## config.mk

```make
export PLATFORM = asap7
export DESIGN_NAME = mips_instr_encoder
export DESIGN_NICKNAME = d
export VERILOG_FILES = /design/src/rtl/mips_pkg.sv /design/src/rtl/mips_pack.sv /design/src/rtl/mips_instr_encoder.sv
export SDC_FILE = /design/constraint.sdc
export NUM_CORES = 1
export LEC_CHECK = 0
export BUFFER_PORTS_ARGS = -buffer_cell BUFx2_ASAP7_75t_R
export CAP_MARGIN = 40
export CELL_PAD_IN_SITES_DETAIL_PLACEMENT = 2
export CELL_PAD_IN_SITES_GLOBAL_PLACEMENT = 2
export CORE_MARGIN = 1
export CORE_UTILIZATION = 29
export CORNER = TC
export DETAILED_ROUTE_END_ITERATION = 8
export HOLD_SLACK_MARGIN = 5.0
export PLACE_DENSITY_LB_ADDON = 0.1
export SYNTH_ARGS = -nofsm -noshare
export SYNTH_HDL_FRONTEND = slang
export SYNTH_HIERARCHICAL = 1
export SYNTH_MINIMUM_KEEP_SIZE = 0
export SYNTH_SLANG_ARGS = --single-unit
```

## constraint.sdc

```tcl
# times in ps, capacitances in fF
create_clock -name clk -period 296 [get_ports clk]
set_input_delay 14.8 -clock clk [delete_from_list [all_inputs] [get_ports clk]]
set_output_delay 14.8 -clock clk [all_outputs]
set_load 0.5 [all_outputs]
```

## src/rtl/mips_pkg.sv

```systemverilog
// Shared MIPS encoding definitions: format tags, opcodes, field widths/offsets
// and the field bundle struct used by the encoder and decoder.
package mips_pkg;

  typedef enum logic [1:0] {
    FMT_R    = 2'd0,
    FMT_I    = 2'd1,
    FMT_J    = 2'd2,
    FMT_RSVD = 2'd3
  } fmt_e;

  localparam logic [5:0] OP_RTYPE = 6'd0;
  localparam logic [5:0] OP_J     = 6'd2;
  localparam logic [5:0] OP_JAL   = 6'd3;
  localparam logic [5:0] OP_LW    = 6'd35;
  localparam logic [5:0] OP_SW    = 6'd43;

  localparam int OPC_W = 6;
  localparam int REG_W = 5;
  localparam int SH_W  = 5;
  localparam int FN_W  = 6;
  localparam int IMM_W = 16;
  localparam int TGT_W = 26;

  localparam int OPC_LSB = 26;
  localparam int RS_LSB  = 21;
  localparam int RT_LSB  = 16;
  localparam int RD_LSB  = 11;
  localparam int SH_LSB  = 6;
  localparam int FN_LSB  = 0;

  typedef struct packed {
    logic [OPC_W-1:0] opcode;
    logic [REG_W-1:0] rs;
    logic [REG_W-1:0] rt;
    logic [REG_W-1:0] rd;
    logic [SH_W-1:0]  shamt;
    logic [FN_W-1:0]  funct;
    logic [IMM_W-1:0] immediate;
    logic [TGT_W-1:0] target;
  } mips_fields_t;

endpackage

```

## src/rtl/mips_pack.sv

```systemverilog
// Combinational field packer: {fmt, fields} -> 32-bit MIPS word.
// With MIPS_ENC_CHECK_EN defined, also flags opcode/format inconsistencies.
module mips_pack
  import mips_pkg::*;
(
  input  fmt_e         fmt,
  input  mips_fields_t f,
  output logic [31:0]  word,
  output logic         chk_fail
);

  always_comb begin
    word = '0;
    case (fmt)
      FMT_R:   word = {f.opcode, f.rs, f.rt, f.rd, f.shamt, f.funct};
      FMT_I:   word = {f.opcode, f.rs, f.rt, f.immediate};
      FMT_J:   word = {f.opcode, f.target};
      default: word = '0;
    endcase
  end

`ifdef MIPS_ENC_CHECK_EN
  always_comb begin
    chk_fail = 1'b0;
    case (fmt)
      FMT_R:   chk_fail = (f.opcode != OP_RTYPE);
      FMT_I:   chk_fail = (f.opcode == OP_RTYPE) || (f.opcode == OP_J) || (f.opcode == OP_JAL);
      FMT_J:   chk_fail = (f.opcode != OP_J) && (f.opcode != OP_JAL);
      default: chk_fail = 1'b0;
    endcase
  end
`else
  assign chk_fail = 1'b0;
`endif

endmodule

```

## src/rtl/mips_instr_encoder.sv

```systemverilog
// MIPS instruction encoder: packs field bundles into words, stamps sequential
// addresses, one-entry output register. Optional checks via MIPS_ENC_CHECK_EN.
module mips_instr_encoder
  import mips_pkg::*;
#(
  parameter logic [31:0] BASE_ADDR = 32'h0000_0000,
  parameter int          ADDR_W    = 32,
  parameter int          MAX_WORDS = 1024
) (
  input  logic              clk,
  input  logic              reset,
  input  logic              restart,
  input  logic              in_valid,
  output logic              in_ready,
  input  logic [1:0]        fmt,
  input  logic [5:0]        opcode,
  input  logic [4:0]        rs,
  input  logic [4:0]        rt,
  input  logic [4:0]        rd,
  input  logic [4:0]        shamt,
  input  logic [5:0]        funct,
  input  logic [15:0]       immediate,
  input  logic [25:0]       target,
  output logic              out_valid,
  input  logic              out_ready,
  output logic [31:0]       out_instr,
  output logic [ADDR_W-1:0] out_addr,
  output logic              out_last,
  output logic              err
);

  localparam int IDX_W = (MAX_WORDS > 1) ? $clog2(MAX_WORDS) : 1;
  localparam logic [IDX_W-1:0] IDX_LAST = IDX_W'(MAX_WORDS - 1);

  typedef enum logic {S_EMPTY, S_FULL} st_e;

  st_e              st;
  logic [IDX_W-1:0] idx, cur_idx, nxt_idx;
  mips_fields_t     fields;
  fmt_e             fmt_t;
  logic [31:0]      word;
  logic             chk_fail, xfer, drop, accept;

  assign fmt_t  = fmt_e'(fmt);
  assign fields = '{opcode: opcode, rs: rs, rt: rt, rd: rd, shamt: shamt,
                    funct: funct, immediate: immediate, target: target};

  mips_pack u_pack (
    .fmt      (fmt_t),
    .f        (fields),
    .word     (word),
    .chk_fail (chk_fail)
  );

  assign in_ready = (st == S_EMPTY) || out_ready;
  assign xfer     = in_valid && in_ready;
  assign drop     = (fmt_t == FMT_RSVD) || chk_fail;
  assign accept   = xfer && !drop;

  // restart in the same cycle as a transfer gives that word index 0
  assign cur_idx = restart ? '0 : idx;
  assign nxt_idx = (cur_idx == IDX_LAST) ? '0 : cur_idx + IDX_W'(1);

  always_ff @(posedge clk) begin
    if (reset) begin
      st        <= S_EMPTY;
      out_valid <= 1'b0;
      out_instr <= '0;
      out_addr  <= ADDR_W'(BASE_ADDR);
      out_last  <= 1'b0;
      err       <= 1'b0;
      idx       <= '0;
    end else begin
      if (xfer && drop) err <= 1'b1;
      if (accept) begin
        st        <= S_FULL;
        out_valid <= 1'b1;
        out_instr <= word;
        out_addr  <= ADDR_W'(BASE_ADDR) + ADDR_W'({cur_idx, 2'b00});
        out_last  <= (cur_idx == IDX_LAST);
        idx       <= nxt_idx;
      end else begin
        if (restart) idx <= '0;
        if (st == S_FULL && out_ready) begin
          st        <= S_EMPTY;
          out_valid <= 1'b0;
        end
      end
    end
  end

endmodule

```

After elaboration in Yosys (flattened, before gate mapping)
Cells that the tools add are included.
{"block": "classes", "muxes": 6, "n_reduce_logical": 8, "bitwise_logic": 1, "eq_ne": 4, "add_sub_neg": 1}
{"cell": "$pmux 32 s3", "count": 1}
{"cell": "$mux 10", "count": 3}
{"cell": "$add 10x1->10 const B", "count": 1}
{"cell": "$eq 10x10->1 const B", "count": 1}
{"cell": "$eq 2x2->1 const B", "count": 2}
{"cell": "$logic_and 1x1->1", "count": 4}
{"cell": "$eq 2x1->1 const B", "count": 1}
{"cell": "$logic_not 2->1", "count": 1}
{"cell": "$mux 1", "count": 2}
{"cell": "$reduce_bool 2->1", "count": 1}
{"cell": "$logic_not 1->1", "count": 1}
{"cell": "$logic_or 1x1->1", "count": 1}
{"cell": "$not 1->1", "count": 1}
{"block": "totals", "regBits": 55}

Longest topological paths before layout
Gate-level depths: netlist of the first run.
{"block": "depth", "ltp_word": 5, "depth_mapped": 7}

By module
The synthesis of the first run kept the hierarchy.
{"module": "mips_instr_encoder", "cells_per_inst": 295, "seq_area_each_um2": 16.038, "area_per_inst_um2": 36.479, "instances": 1}
{"module": "mips_pack", "cells_per_inst": 77, "seq_area_each_um2": 0.000, "area_per_inst_um2": 8.398, "instances": 1}

Worst setup path before layout of the first run
OpenSTA, ideal clock, no wires.
{"block": "synth_timing", "path_kind": "register to register", "from": "reg idx[2]", "to": "reg idx[4]", "t_arrival_ps": 218.6, "stages_incl_launch_ff": 5, "required_ps": 278.9, "path_buffers": 0, "setup_slack_ps": 60.3, "setup_ps": 17.1, "path_cell_list": "DFFHQNx1 OR4x1 OR4x2 XOR2x2 AND2x2"}
{"block": "synth_between", "elab_chain_len": 4}
{"element": "start: declaration", "line_no": "mips_instr_encoder.sv:38", "text": "logic [IDX_W-1:0] idx, cur_idx, nxt_idx;"}
{"element": "start signal: assignment", "line_no": "mips_instr_encoder.sv:81", "text": "idx <= nxt_idx;"}
{"element": "$mux 10 *"}
{"element": "$add 10x1->10 / $eq 10x10->1 (equally long branches)", "line_no": "mips_instr_encoder.sv:62", "text": "assign nxt_idx = (cur_idx == IDX_LAST) ? '0 : cur_idx + IDX_W'(1);"}
{"element": "$mux 10 *", "line_no": "mips_instr_encoder.sv:62"}
{"element": "$mux 10 *", "line_no": "mips_instr_encoder.sv:75", "text": "if (accept) begin"}
Mark *: on every way between the ends. The rest lies on a longest branch, timed or not.
A chain may end at the register's enable or synchronous reset.

Worst setup path in the final report of the first run
Ends and elaborated chain as after synthesis.

==> results of run 1 <==
-- logic make-up (layout without fill, tap and decap cells) --
logic type | count (synthesis) | after routing | share of synthesized area, %
simple gates | 106 | 106 | 21.2
compound gates | 105 | 105 | 27.3
buf+inv | 100 | 200 | 14.1
flops | 55 | 55 | 35.7
xor+xnor | 4 | 4 | 1.43
other cells | 2 | 23 | 0.195
-- layer usage --
metal | up-vias | global-route usage, %
M1 | 1469 | -
M2 | 1932 | 15.5
M3 | 218 | 14.3
M4 | 74 | 4.02
M5 | 0 | 2.95
M6 | 0 | 0
M7 | - | 0
-- how the worst min path moves through the flow --
stage	startpoint	end	slack, ps	cells after the start
final	reset	idx[9]	9	4
after global routing	restart	out_addr[3]	9	4
after CTS	reset	idx[9]	8	4
after detailed placement	out_ready	st	53	3
after global placement	out_ready	st	51	3
after floorplan	reset	idx[8]	28	2
-- worst max-delay path, stage by stage, from the launching register on --
cell and delay (ps):
DFFHQNx1_ASAP7_75t_R 73, OR4x1_ASAP7_75t_R 47, OR4x2_ASAP7_75t_R 59, XOR2x2_ASAP7_75t_R 39, AND2x2_ASAP7_75t_R 19
-- registers in the layout, indices dropped and copies added, names as in the netlist --
register   count
out_instr     32
out_last       1
st             1
err            1
out_addr      10
idx           10
-- Yosys cell counts (all sizes together), types with 4 or more instances --
master  count  share of area [%]
DFFHQN     55                 36
BUF        50                9.1
INV        50                5.0
OR3        45                8.8
OA211      41                 11
AND2       30                6.0
AO22       26                8.3
AO21       23                4.5
NOR2       12                2.3
OA21        5                1.1
OR2         5               0.97
AND3        4               0.78
AOI21       4                1.0
OAI21       4                1.0
OR4         4               0.94
-- cell type report --
cell class / count / area (µm²)
Inverter: 50 / 2.23
Tie cell: 23 / 1.01
Fill cell: 962 / 94.5
Sequential cell: 55 / 16.0
Tap cell: 90 / 2.62
Multi-Input combinational cell: 215 / 22.4
Timing Repair Buffer: 142 / 10.6
Clock buffer: 8 / 0.816
-- per-stage QoR --
step	util (%)	cells
final	37.1	583
after global routing	37.1	583
after CTS	37.1	583
after detailed placement	36.2	567
after global placement	36.2	567
after floorplan	-	393
-- power groups by stage --
stage / registers, mW / logic (mW) / clock network (mW)
final: 0.236 / 0.108 / 0.116
after global routing: 0.237 / 0.115 / 0.126
after CTS: 0.237 / 0.109 / 0.118
after detailed placement: 0.246 / 0.107 / 0
after global placement: 0.246 / 0.107 / 0
after floorplan: 0.246 / 0.0762 / 0
-- timing repair --
action | 4_1_cts | 5_1_grt
hold buffers | 8 | 0
hold endpoints to repair | 11 | 0
endpoints found under the setup margin | 0 | 0
==> results.md, run 1 <==
- Maximum number of pins on one net before global-route repair: 36
- Seq cells post-synth: between 50 and 60
- # H-tree levels: 2
- Routed length on M4: 124 µm
- Unrepaired setup endpoints after global routing: false
- Fin crit share: about 83%
- Post-CTS Setup Repair Bufs: 0
- IO Pins: 149
- Fin Clk Skew: 3.56 ps
- Resized cells post-CTS: 0
- Clock latency at the later pin of the worst-skew pair: 59 ps
- Sinks on Clock Net: 55
- CP startpoint kind: register
- Via count of the first global-routing pass: 3845
- Depth of the worst register-to-register path: 4
- Run status: complete, no violations
- DR WL M3: 563 µm
- Worst setup slack for register-to-register paths: 49 ps
- Reg2reg end: idx[4]
- Drt drc: 0
- Worst setup startpoint: idx[2]
- Router iterations before antenna repair: 3
- Root buffer cell: BUFx4_ASAP7_75t_R
- Top flip-flop cell by instance count after synthesis: DFFHQNx1_ASAP7_75t_R
- Hold slack final: 9.36 ps
- Most frequent cells in the layout: 135 x BUFx2_ASAP7_75t_R, 55 x DFFHQNx1_ASAP7_75t_R, 49 x INVx1_ASAP7_75t_R
- Fmax: 4050 MHz
- Horiz. Die Dim: 14.4 µm
- Reported max-cap violation count: 0
- Effective utilization at floorplan: 29.9%
- Worst setup margin: 49.0 ps
- Setup CP Type: register to register
- Height of the die: approximately 14 µm
- GRT Overall Usage: 7.48%
- Proportion of register bits with asynchronous set or reset after synthesis: 0%
- Total wirelength of the detailed-routed design: 1260 µm
- Total Die Area: approximately 210 µm²
- Placer's final routability congestion estimate: 0.518
- Worst slew margin: 55.0%
- Power per standard cell area: 8250 mW/mm²
- Core Rows: 45
- Avg WL per Cell: around 2.2 µm
- Placeable core region: between 150 and 200 µm²
- Count of final max-slew check failures: 0
- Cell area after placement: 54.3 µm²
- Synth-to-Final Area Change: 24.2%
- Most common cell after layout, fill and taps aside: BUFx2_ASAP7_75t_R
- Number of failing setup endpoints in the final timing report: 0
- Synth warnings: 33
- Final worst path period need: 247 ps
- Cts bufs inserted: 5
- Clock tree from TritonCTS: built
- CTS max path bufs: 2
- Proportion of power drawn by flip-flops and latches: 51.4%
- Hold Fails Final Rpt: 0
- Fin nets: 573
- Post-Place Setup Slack: roughly 48 ps
- Sequential cell area fraction in the yosys report: 35.7%
- Clock transition at the register clock pins on the worst setup and hold paths after CTS: 30 ps
- Largest driver fanout on the critical path: 6
- Data required time at the worst endpoint: 345 ps
- Critical Path Sink Type: register
- Total power after layout: 460 µW
- Endpoint arrival time on the critical path: 295 ps
- Number of unique standard cell types used by synthesis: 32
- Syn Area/Cell: between 0.1 and 0.15 µm²
- Min-Delay Path Class: input port to register
- P_sw: 121 µW
- Switching portion of total power: 26.2%
- Top routing layer in use: M5
- Remaining antenna violation count after routing: 0
- Clock share of power: 25.1%
- Internal: 339 µW
- Count of antenna diodes in the layout: 0
- First DRT Iteration DRCs: 82
- Share of layout cells above drive strength 1: 52.5%
- Half-perimeter wire length after placement: 971 µm
- Input/output buffers: 126
- Post-route cell area: 55.7 µm²
- Endpoint of the worst setup timing path: idx[4]
- DR vias: 3693
- Routed M2 length: 509 µm
- Sum of overflow across all layers after global routing: 0
- Post-synth design cell area: 44.9 µm²
- Share of total power in combinational logic: between 20% and 30%
- Leakage component of the power: 48.3 nW
- Source of the worst register-to-register timing path: idx[2]
- Wire length of the first global-routing pass: 1990 µm
- Transition time of the tightest slew-check pin: 144 ps
- IR drop worst, VDD: approximately 2.2 mV
- Via count normalized by instance count: 6.33
- Synthesized instance count: around 370
- Setup TNS: 0 ps
(Power assumes the default switching activity.)
==> inputs of run 2 (changes only) <==
--- a/config.mk
+++ b/config.mk
@@ -10,7 +10,7 @@
 export CELL_PAD_IN_SITES_DETAIL_PLACEMENT = 2
 export CELL_PAD_IN_SITES_GLOBAL_PLACEMENT = 2
 export CORE_MARGIN = 1
-export CORE_UTILIZATION = 29
+export CORE_UTILIZATION = 26
 export CORNER = TC
 export DETAILED_ROUTE_END_ITERATION = 8
 export HOLD_SLACK_MARGIN = 5.0
==> constraint.sdc (replaced) <==
# times in ps, capacitances in fF
create_clock -name clk -period 223 [get_ports clk]
set_input_delay 11.15 -clock clk [delete_from_list [all_inputs] [get_ports clk]]
set_output_delay 11.15 -clock clk [all_outputs]
set_load 0.5 [all_outputs]
==> run 2 against run 1 <==
Worst hold slack better by 5.5 ps. Setup slack got worse by 49 ps. Sequential cell count unchanged. Critical path type unchanged. Power grew 37%. Core utilization down 2.6 points. The run now ends with negative setup slack unresolved.
==> results.md, run 2 (synthesized netlist as in run 1, its figures left out) <==
- Run status: finished, violations left
- Violated checks: negative setup slack
- Count of antenna diodes in the layout: 0
- Max reg flops: 32
- Wire length of the first global-routing pass: 2020 µm
- Peak per-stage delay on the critical path: 59 ps
- Placer's final routability congestion estimate: 0.528
- Reported max-cap violation count: 0
- Largest registers: out_instr x32, idx x10, out_addr x10
- Share of layout cells above drive strength 1: 55.0%
- CP startpoint kind: register
- Sum of overflow across all layers after global routing: 0
- Power per standard cell area: 10800 mW/mm²
- Clock transition at the register clock pins on the worst setup and hold paths after CTS: 31 ps
- Drt drc: 0
- Dominant delay contributor by cell family on the critical path: simple AND/OR/NAND/NOR gates
- Setup TNS: -0.205 ps
- Final cell count without fillers: 616
- Core Rows: 48
- Number of failing setup endpoints in the final timing report: 1
- Fin Clk Skew: 3.89 ps
- Depth of the worst register-to-register path: 4
- Setup CP Type: register to register
- Worst setup margin: -0.205 ps
- Data required time at the worst endpoint: roughly 270 ps
- Total number of cells along the worst setup path: 4
- Final worst path period need: 223 ps
- Launch instance of the worst min-delay path: opcode[0]
- GRT Overall Usage: 7.06%
- Critical Path Sink Type: register
- Router iterations before antenna repair: 4
- Effective utilization at floorplan: approximately a quarter
- Count of final max-slew check failures: 0
- Number of filler cells placed in the layout: 1092
- Largest driver fanout on the critical path: 6
- Synth-to-Final Area Change: 30.1%
- Source of the worst register-to-register timing path: idx[1]
- Post-Place Setup Slack: -4.73 ps
- Worst slew margin: 75.0%
- Hold Path End: out_instr[26]
- Clock latency at the later pin of the worst-skew pair: a little over 60 ps
- Most common cell after layout, fill and taps aside: BUFx2_ASAP7_75t_R
- Sinks on Clock Net: 55
- Half-perimeter wire length after placement: 1030 µm
- Fmax: 4480 MHz
- Fin crit share: 100%
- Total Die Area: 229 µm²
- Resized cells post-CTS: 0
- Placeable core region: 169 µm²
- Cell count after placement: 595
- Height of the die: roughly 15 µm
- IR drop worst, VDD: 2.72 mV
- Input/output buffers: 126
- Cts bufs inserted: 5
- Fin nets: 600
- Cell Chain, Critical Path: OR4x1 > OR4x2 > OR4x1 > OAI21x1
- Number of buffers and inverters on the critical path: 0
- Transition time of the tightest slew-check pin: 79.9 ps
- Total wirelength of the detailed-routed design: 1310 µm
- Cell area after placement: 56.5 µm²
- Storage element area: approximately 16 µm²
- Most frequent cells in the layout: 135 x BUFx2_ASAP7_75t_R, 55 x DFFHQNx1_ASAP7_75t_R, 49 x INVx1_ASAP7_75t_R
- Hold Fails Final Rpt: 0
- CTS max path bufs: 2
- Crit path max-delay cell type: DFFHQNx1_ASAP7_75t_R
- Endpoint arrival time on the critical path: roughly 270 ps
- Via count normalized by instance count: 6.05
- Avg WL per Cell: 2.13 µm
- Unrepaired setup endpoints after global routing: true
- Number of cells on the worst hold path: 4
- Post-route cell area: 58.4 µm²
- Register with the highest flop count: out_instr
- Remaining antenna violation count after routing: 0
- Most frequent CP cell: OR4x1_ASAP7_75t_R
- Maximum number of pins on one net before global-route repair: 35
- Via count of the first global-routing pass: between 4000 and 5000
- First DRT Iteration DRCs: between 60 and 70
- DR vias: about 3700
- Worst setup slack for register-to-register paths: -0.2 ps
- Total power after layout: 628 µW
- Min-Delay Path Class: input port to register
- Leakage component of the power: 52.8 nW
- Multi-input gate area: 22.4 µm²
- Root buffer cell: BUFx4_ASAP7_75t_R
- IO Pins: 149
- # H-tree levels: 2
- Reg2reg end: idx[9]
- Horiz. Die Dim: 15.1 µm
- Clock tree from TritonCTS: built
## run 2: cell count changes in the layout (fill, tap and decap cells not counted), sizes merged
| cell | previous run | this run |
|---|---|---|
| BUF | 150 | 177 |
## run 2: layer usage
metal / vias to the layer above / track usage [%] / wire length (µm)
M2: 1918 / 13.9 / 513
M1: 1523 / - / -
M7: - / 0 / 0
M4: 69 / 4.92 / 163
M6: 0 / 0 / 0
M3: 218 / 13.3 / 570
M5: 0 / 2.60 / 64
## run 2: what timing repair did
item / 4_1_cts / 5_1_grt
endpoints found under the setup margin: 2 / 29
hold endpoints to repair: 9 / 0
setup buffers: 1 / 5
hold buffers: 7 / 0
pin swaps: 3 / 1
gates cloned: 0 / 0
## run 2: worst max-delay path by stage
stage                     startpoint  endpoint
after floorplan               idx[2]    idx[4]
after global placement        idx[3]    idx[4]
after detailed placement      idx[3]    idx[4]
after CTS                     idx[1]    idx[9]
after global routing          idx[1]    idx[9]
final                         idx[1]    idx[9]
## run 2: through the flow
step,hold slack [ps],util [%]
after floorplan,24.3,-
after global placement,48.3,33.4
after detailed placement,49.1,33.4
after CTS,13.4,34.2
after global routing,12.5,34.5
final,14.8,34.5
## run 2: layout make-up
cell class / instances / share of cell area [%]
clock buffers: 8 / 1.47
inverters: 50 / 3.82
multi-input cells: 215 / 38.4
flip-flops and latches: 55 / 27.5
well taps: 96 / 4.79
tie cells: 23 / 1.72
repair buffers: 169 / 22.3
## run 2: tightest hold or removal path: stages
cell,delay (ps)
BUFx2_ASAP7_75t_R,13
AND2x2_ASAP7_75t_R,17
OR3x1_ASAP7_75t_R,13
OA211x2_ASAP7_75t_R,21
## run 2: power by group
part / total, mW / switching (mW) / internal [mW]
Clock: 0.164 / 0.0955 / 0.0686
Sequential: 0.313 / 0.00430 / 0.309
Combinational: 0.151 / 0.0654 / 0.0854
Total: 0.628 / 0.165 / 0.463
==> inputs of run 3 (changes only) <==
--- a/config.mk
+++ b/config.mk
@@ -10,8 +10,9 @@
 export CELL_PAD_IN_SITES_DETAIL_PLACEMENT = 2
 export CELL_PAD_IN_SITES_GLOBAL_PLACEMENT = 2
 export CORE_MARGIN = 1
-export CORE_UTILIZATION = 26
+export CORE_UTILIZATION = 27
 export CORNER = TC
+export CTS_BUF_LIST = BUFx8_ASAP7_75t_R
 export DETAILED_ROUTE_END_ITERATION = 8
 export HOLD_SLACK_MARGIN = 5.0
 export PLACE_DENSITY_LB_ADDON = 0.1
==> run 3 against run 2 <==
The flow still finishes with violations (negative setup slack). Power increased by 2.3%. Wire length decreased by 1.2%. Critical path depth unchanged. Global-route usage increased by 0.11 points. Cell count decreased by 1.9%. Setup slack got worse by 1.5 ps. Final area decreased by 0.72%. Core utilization increased by 1.1 points. Sequential power about the same. First-iteration DRC count decreased by 42%. Maximum frequency decreased by 0.65%. Sequential cell count unchanged. Largest cell class unchanged.
==> results.md, run 3 (synthesized netlist as in run 1, its figures left out) <==
- Run status: finished, violations left
- Violated checks: negative setup slack
- Largest driver fanout on the critical path: 6
- CP startpoint kind: register
- Horiz. Die Dim: around 15 µm
- M2 routing resource usage after global routing: 15.3%
- Depth of the worst register-to-register path: 4
- Post-Place Setup Slack: -5.00 ps
- Max reg flops: 32
- Height of the die: 14.9 µm
- Root buffer cell: BUFx8_ASAP7_75t_R
- Data required time at the worst endpoint: 262 ps
- Worst setup slack for register-to-register paths: -2 ps
- Total Die Area: 222 µm²
- Setup CP Type: register to register
- Fin crit share: 101%
- Placer's final routability congestion estimate: 0.517
- Final cell count without fillers: 604
- Remaining antenna violation count after routing: 0
- Cts bufs inserted: 5
- Share of layout cells above drive strength 1: 53.9%
- CTS max path bufs: 2
- GRT M4 Usage: roughly 4.4%
- Fin nets: 590
- Count of antenna diodes in the layout: 0
- Synth-to-Final Area Change: 29.2%
- Core Rows: between 40 and 50
- Effective utilization at floorplan: 27.5%
- Clock transition at the register clock pins on the worst setup and hold paths after CTS: 20 ps
- Clock tree from TritonCTS: built
- Cell count after placement: 591
- IO Pins: 149
- Reg2reg end: idx[4]
- Half-perimeter wire length after placement: approximately 1000 µm
- Number of failing setup endpoints in the final timing report: 2
- Wire length of the first global-routing pass: 2030 µm
- Total power after layout: about 640 µW
- Sinks on Clock Net: 55
- Register with the highest flop count: out_instr
- Largest registers: out_instr x32, idx x10, out_addr x10
- GRT Overall Usage: 7.16%
- Fin Clk Skew: 2.79 ps
- Router iterations before antenna repair: 3
- Fmax: between 4000 and 5000 MHz
- Number of cells on the worst hold path: 3
- Number of buffers and inverters on the critical path: 0
- GRT busiest layer: M2
- Peak per-stage delay on the critical path: ~57 ps
- Count of final max-slew check failures: 0
- Hold Fails Final Rpt: 0
- Source of the worst register-to-register timing path: idx[1]
- Worst setup margin: -1.66 ps
- Critical Path Sink Type: register
- Final worst path period need: approximately 220 ps
- Total wirelength of the detailed-routed design: 1300 µm
- Launch instance of the worst min-delay path: immediate[9]
- Via count normalized by instance count: 6.15
- Maximum number of pins on one net before global-route repair: 34
- Placeable core region: 163 µm²
- Hold Path End: out_instr[9]
- Most common cell after layout, fill and taps aside: BUFx2_ASAP7_75t_R
- Unrepaired setup endpoints after global routing: true
- Power per standard cell area: about 11000 mW/mm²
- Most frequent cells in the layout: 129 x BUFx2_ASAP7_75t_R, 55 x DFFHQNx1_ASAP7_75t_R, 51 x INVx1_ASAP7_75t_R
- M3 routing resource usage after global routing: about 13%
- Leakage component of the power: between 50 and 60 nW
- # H-tree levels: 2
- Clock latency at the later pin of the worst-skew pair: 51 ps
- Reported max-cap violation count: 0
- Worst slew margin: approximately 77%
- First DRT Iteration DRCs: 38
- IR drop worst, VDD: 3.21 mV
- Core Util, Final: 35.5%
- Via count of the first global-routing pass: between 3000 and 4000
- Min-Delay Path Class: input port to register
- Cell Chain, Critical Path: OR4x1 > OR4x2 > XOR2x2 > AND2x2
- Input/output buffers: 126
- Transition time of the tightest slew-check pin: 74.3 ps
- Avg WL per Cell: 2.14 µm
- Crit path max-delay cell type: OR4x2_ASAP7_75t_R
- Drt drc: 0
- Number of filler cells placed in the layout: about 1000
- Setup TNS: -1.93 ps
- Sum of overflow across all layers after global routing: 0
- DR vias: 3714
- Endpoint arrival time on the critical path: 264 ps
- Dominant delay contributor by cell family on the critical path: simple AND/OR/NAND/NOR gates
run 3: cell count changes in the layout (fill, tap and decap cells not counted), moves of 2 or more:
cell                previous run  this run
BUFx3_ASAP7_75t_R             33        25
BUFx2_ASAP7_75t_R            135       129
BUFx4_ASAP7_75t_R              5         0
BUFx8_ASAP7_75t_R              0         5
BUFx6f_ASAP7_75t_R             3         5
INVx1_ASAP7_75t_R             49        51
run 3: layout make-up:
| cell class | count | area, µm² | area share [%] |
|---|---|---|---|
| clock buffers | 5 | 0.875 | 1.51 |
| clock inverters | 3 | 0.146 | 0.252 |
| inverters | 50 | 2.23 | 3.85 |
| multi-input cells | 215 | 22.6 | 39.0 |
| flip-flops and latches | 55 | 16.0 | 27.7 |
| well taps | 94 | 2.74 | 4.73 |
| tie cells | 23 | 1.01 | 1.74 |
| repair buffers | 159 | 12.3 | 21.3 |
run 3: how the worst max path moves through the flow:
stage / slack, ps / startpoint / to / cells past startpoint
after floorplan: -12 / idx[2] / idx[4] / 4
after global placement: -0.1 / idx[3] / idx[4] / 4
after detailed placement: -5 / idx[3] / idx[4] / 4
after CTS: -0.4 / idx[1] / idx[4] / 4
after global routing: -5 / idx[1] / idx[4] / 4
final: -2 / idx[1] / idx[4] / 4
run 3: metrics by stage:
stage	hold WS, ps	instance area [µm²]
finish	11.7	58.0
global route	10.9	58.0
CTS	10.8	57.7
detailed placement	49.5	56.4
global placement	48.0	56.4
floorplan	24.3	45.8
run 3: timing repair:
action                                  in CTS  in global routing
setup buffers                                1                  1
pin swaps                                    3                  4
hold buffers                                 3                  0
endpoints found under the hold margin        5                  0
endpoints found under the setup margin       1                 23
cloned                                       0                  0
resized for setup                            0                  2
run 3: worst min-delay path, stage by stage:
cell	delay, ps
BUFx2_ASAP7_75t_R	15
AO22x2_ASAP7_75t_R	21
OA211x2_ASAP7_75t_R	30
run 3: metal layers:
metal / up-vias / wire [µm]
M1: 1503 / -
M5: 0 / 71
M6: 0 / 0
M3: 202 / 553
M7: - / 0
M2: 1934 / 531
M4: 75 / 138
run 3: power breakdown:
| part | switching, mW | internal, mW |
|---|---|---|
| Sequential | 0.00437 | 0.310 |
| Clock | 0.0971 | 0.0799 |
| Combinational | 0.0655 | 0.0851 |
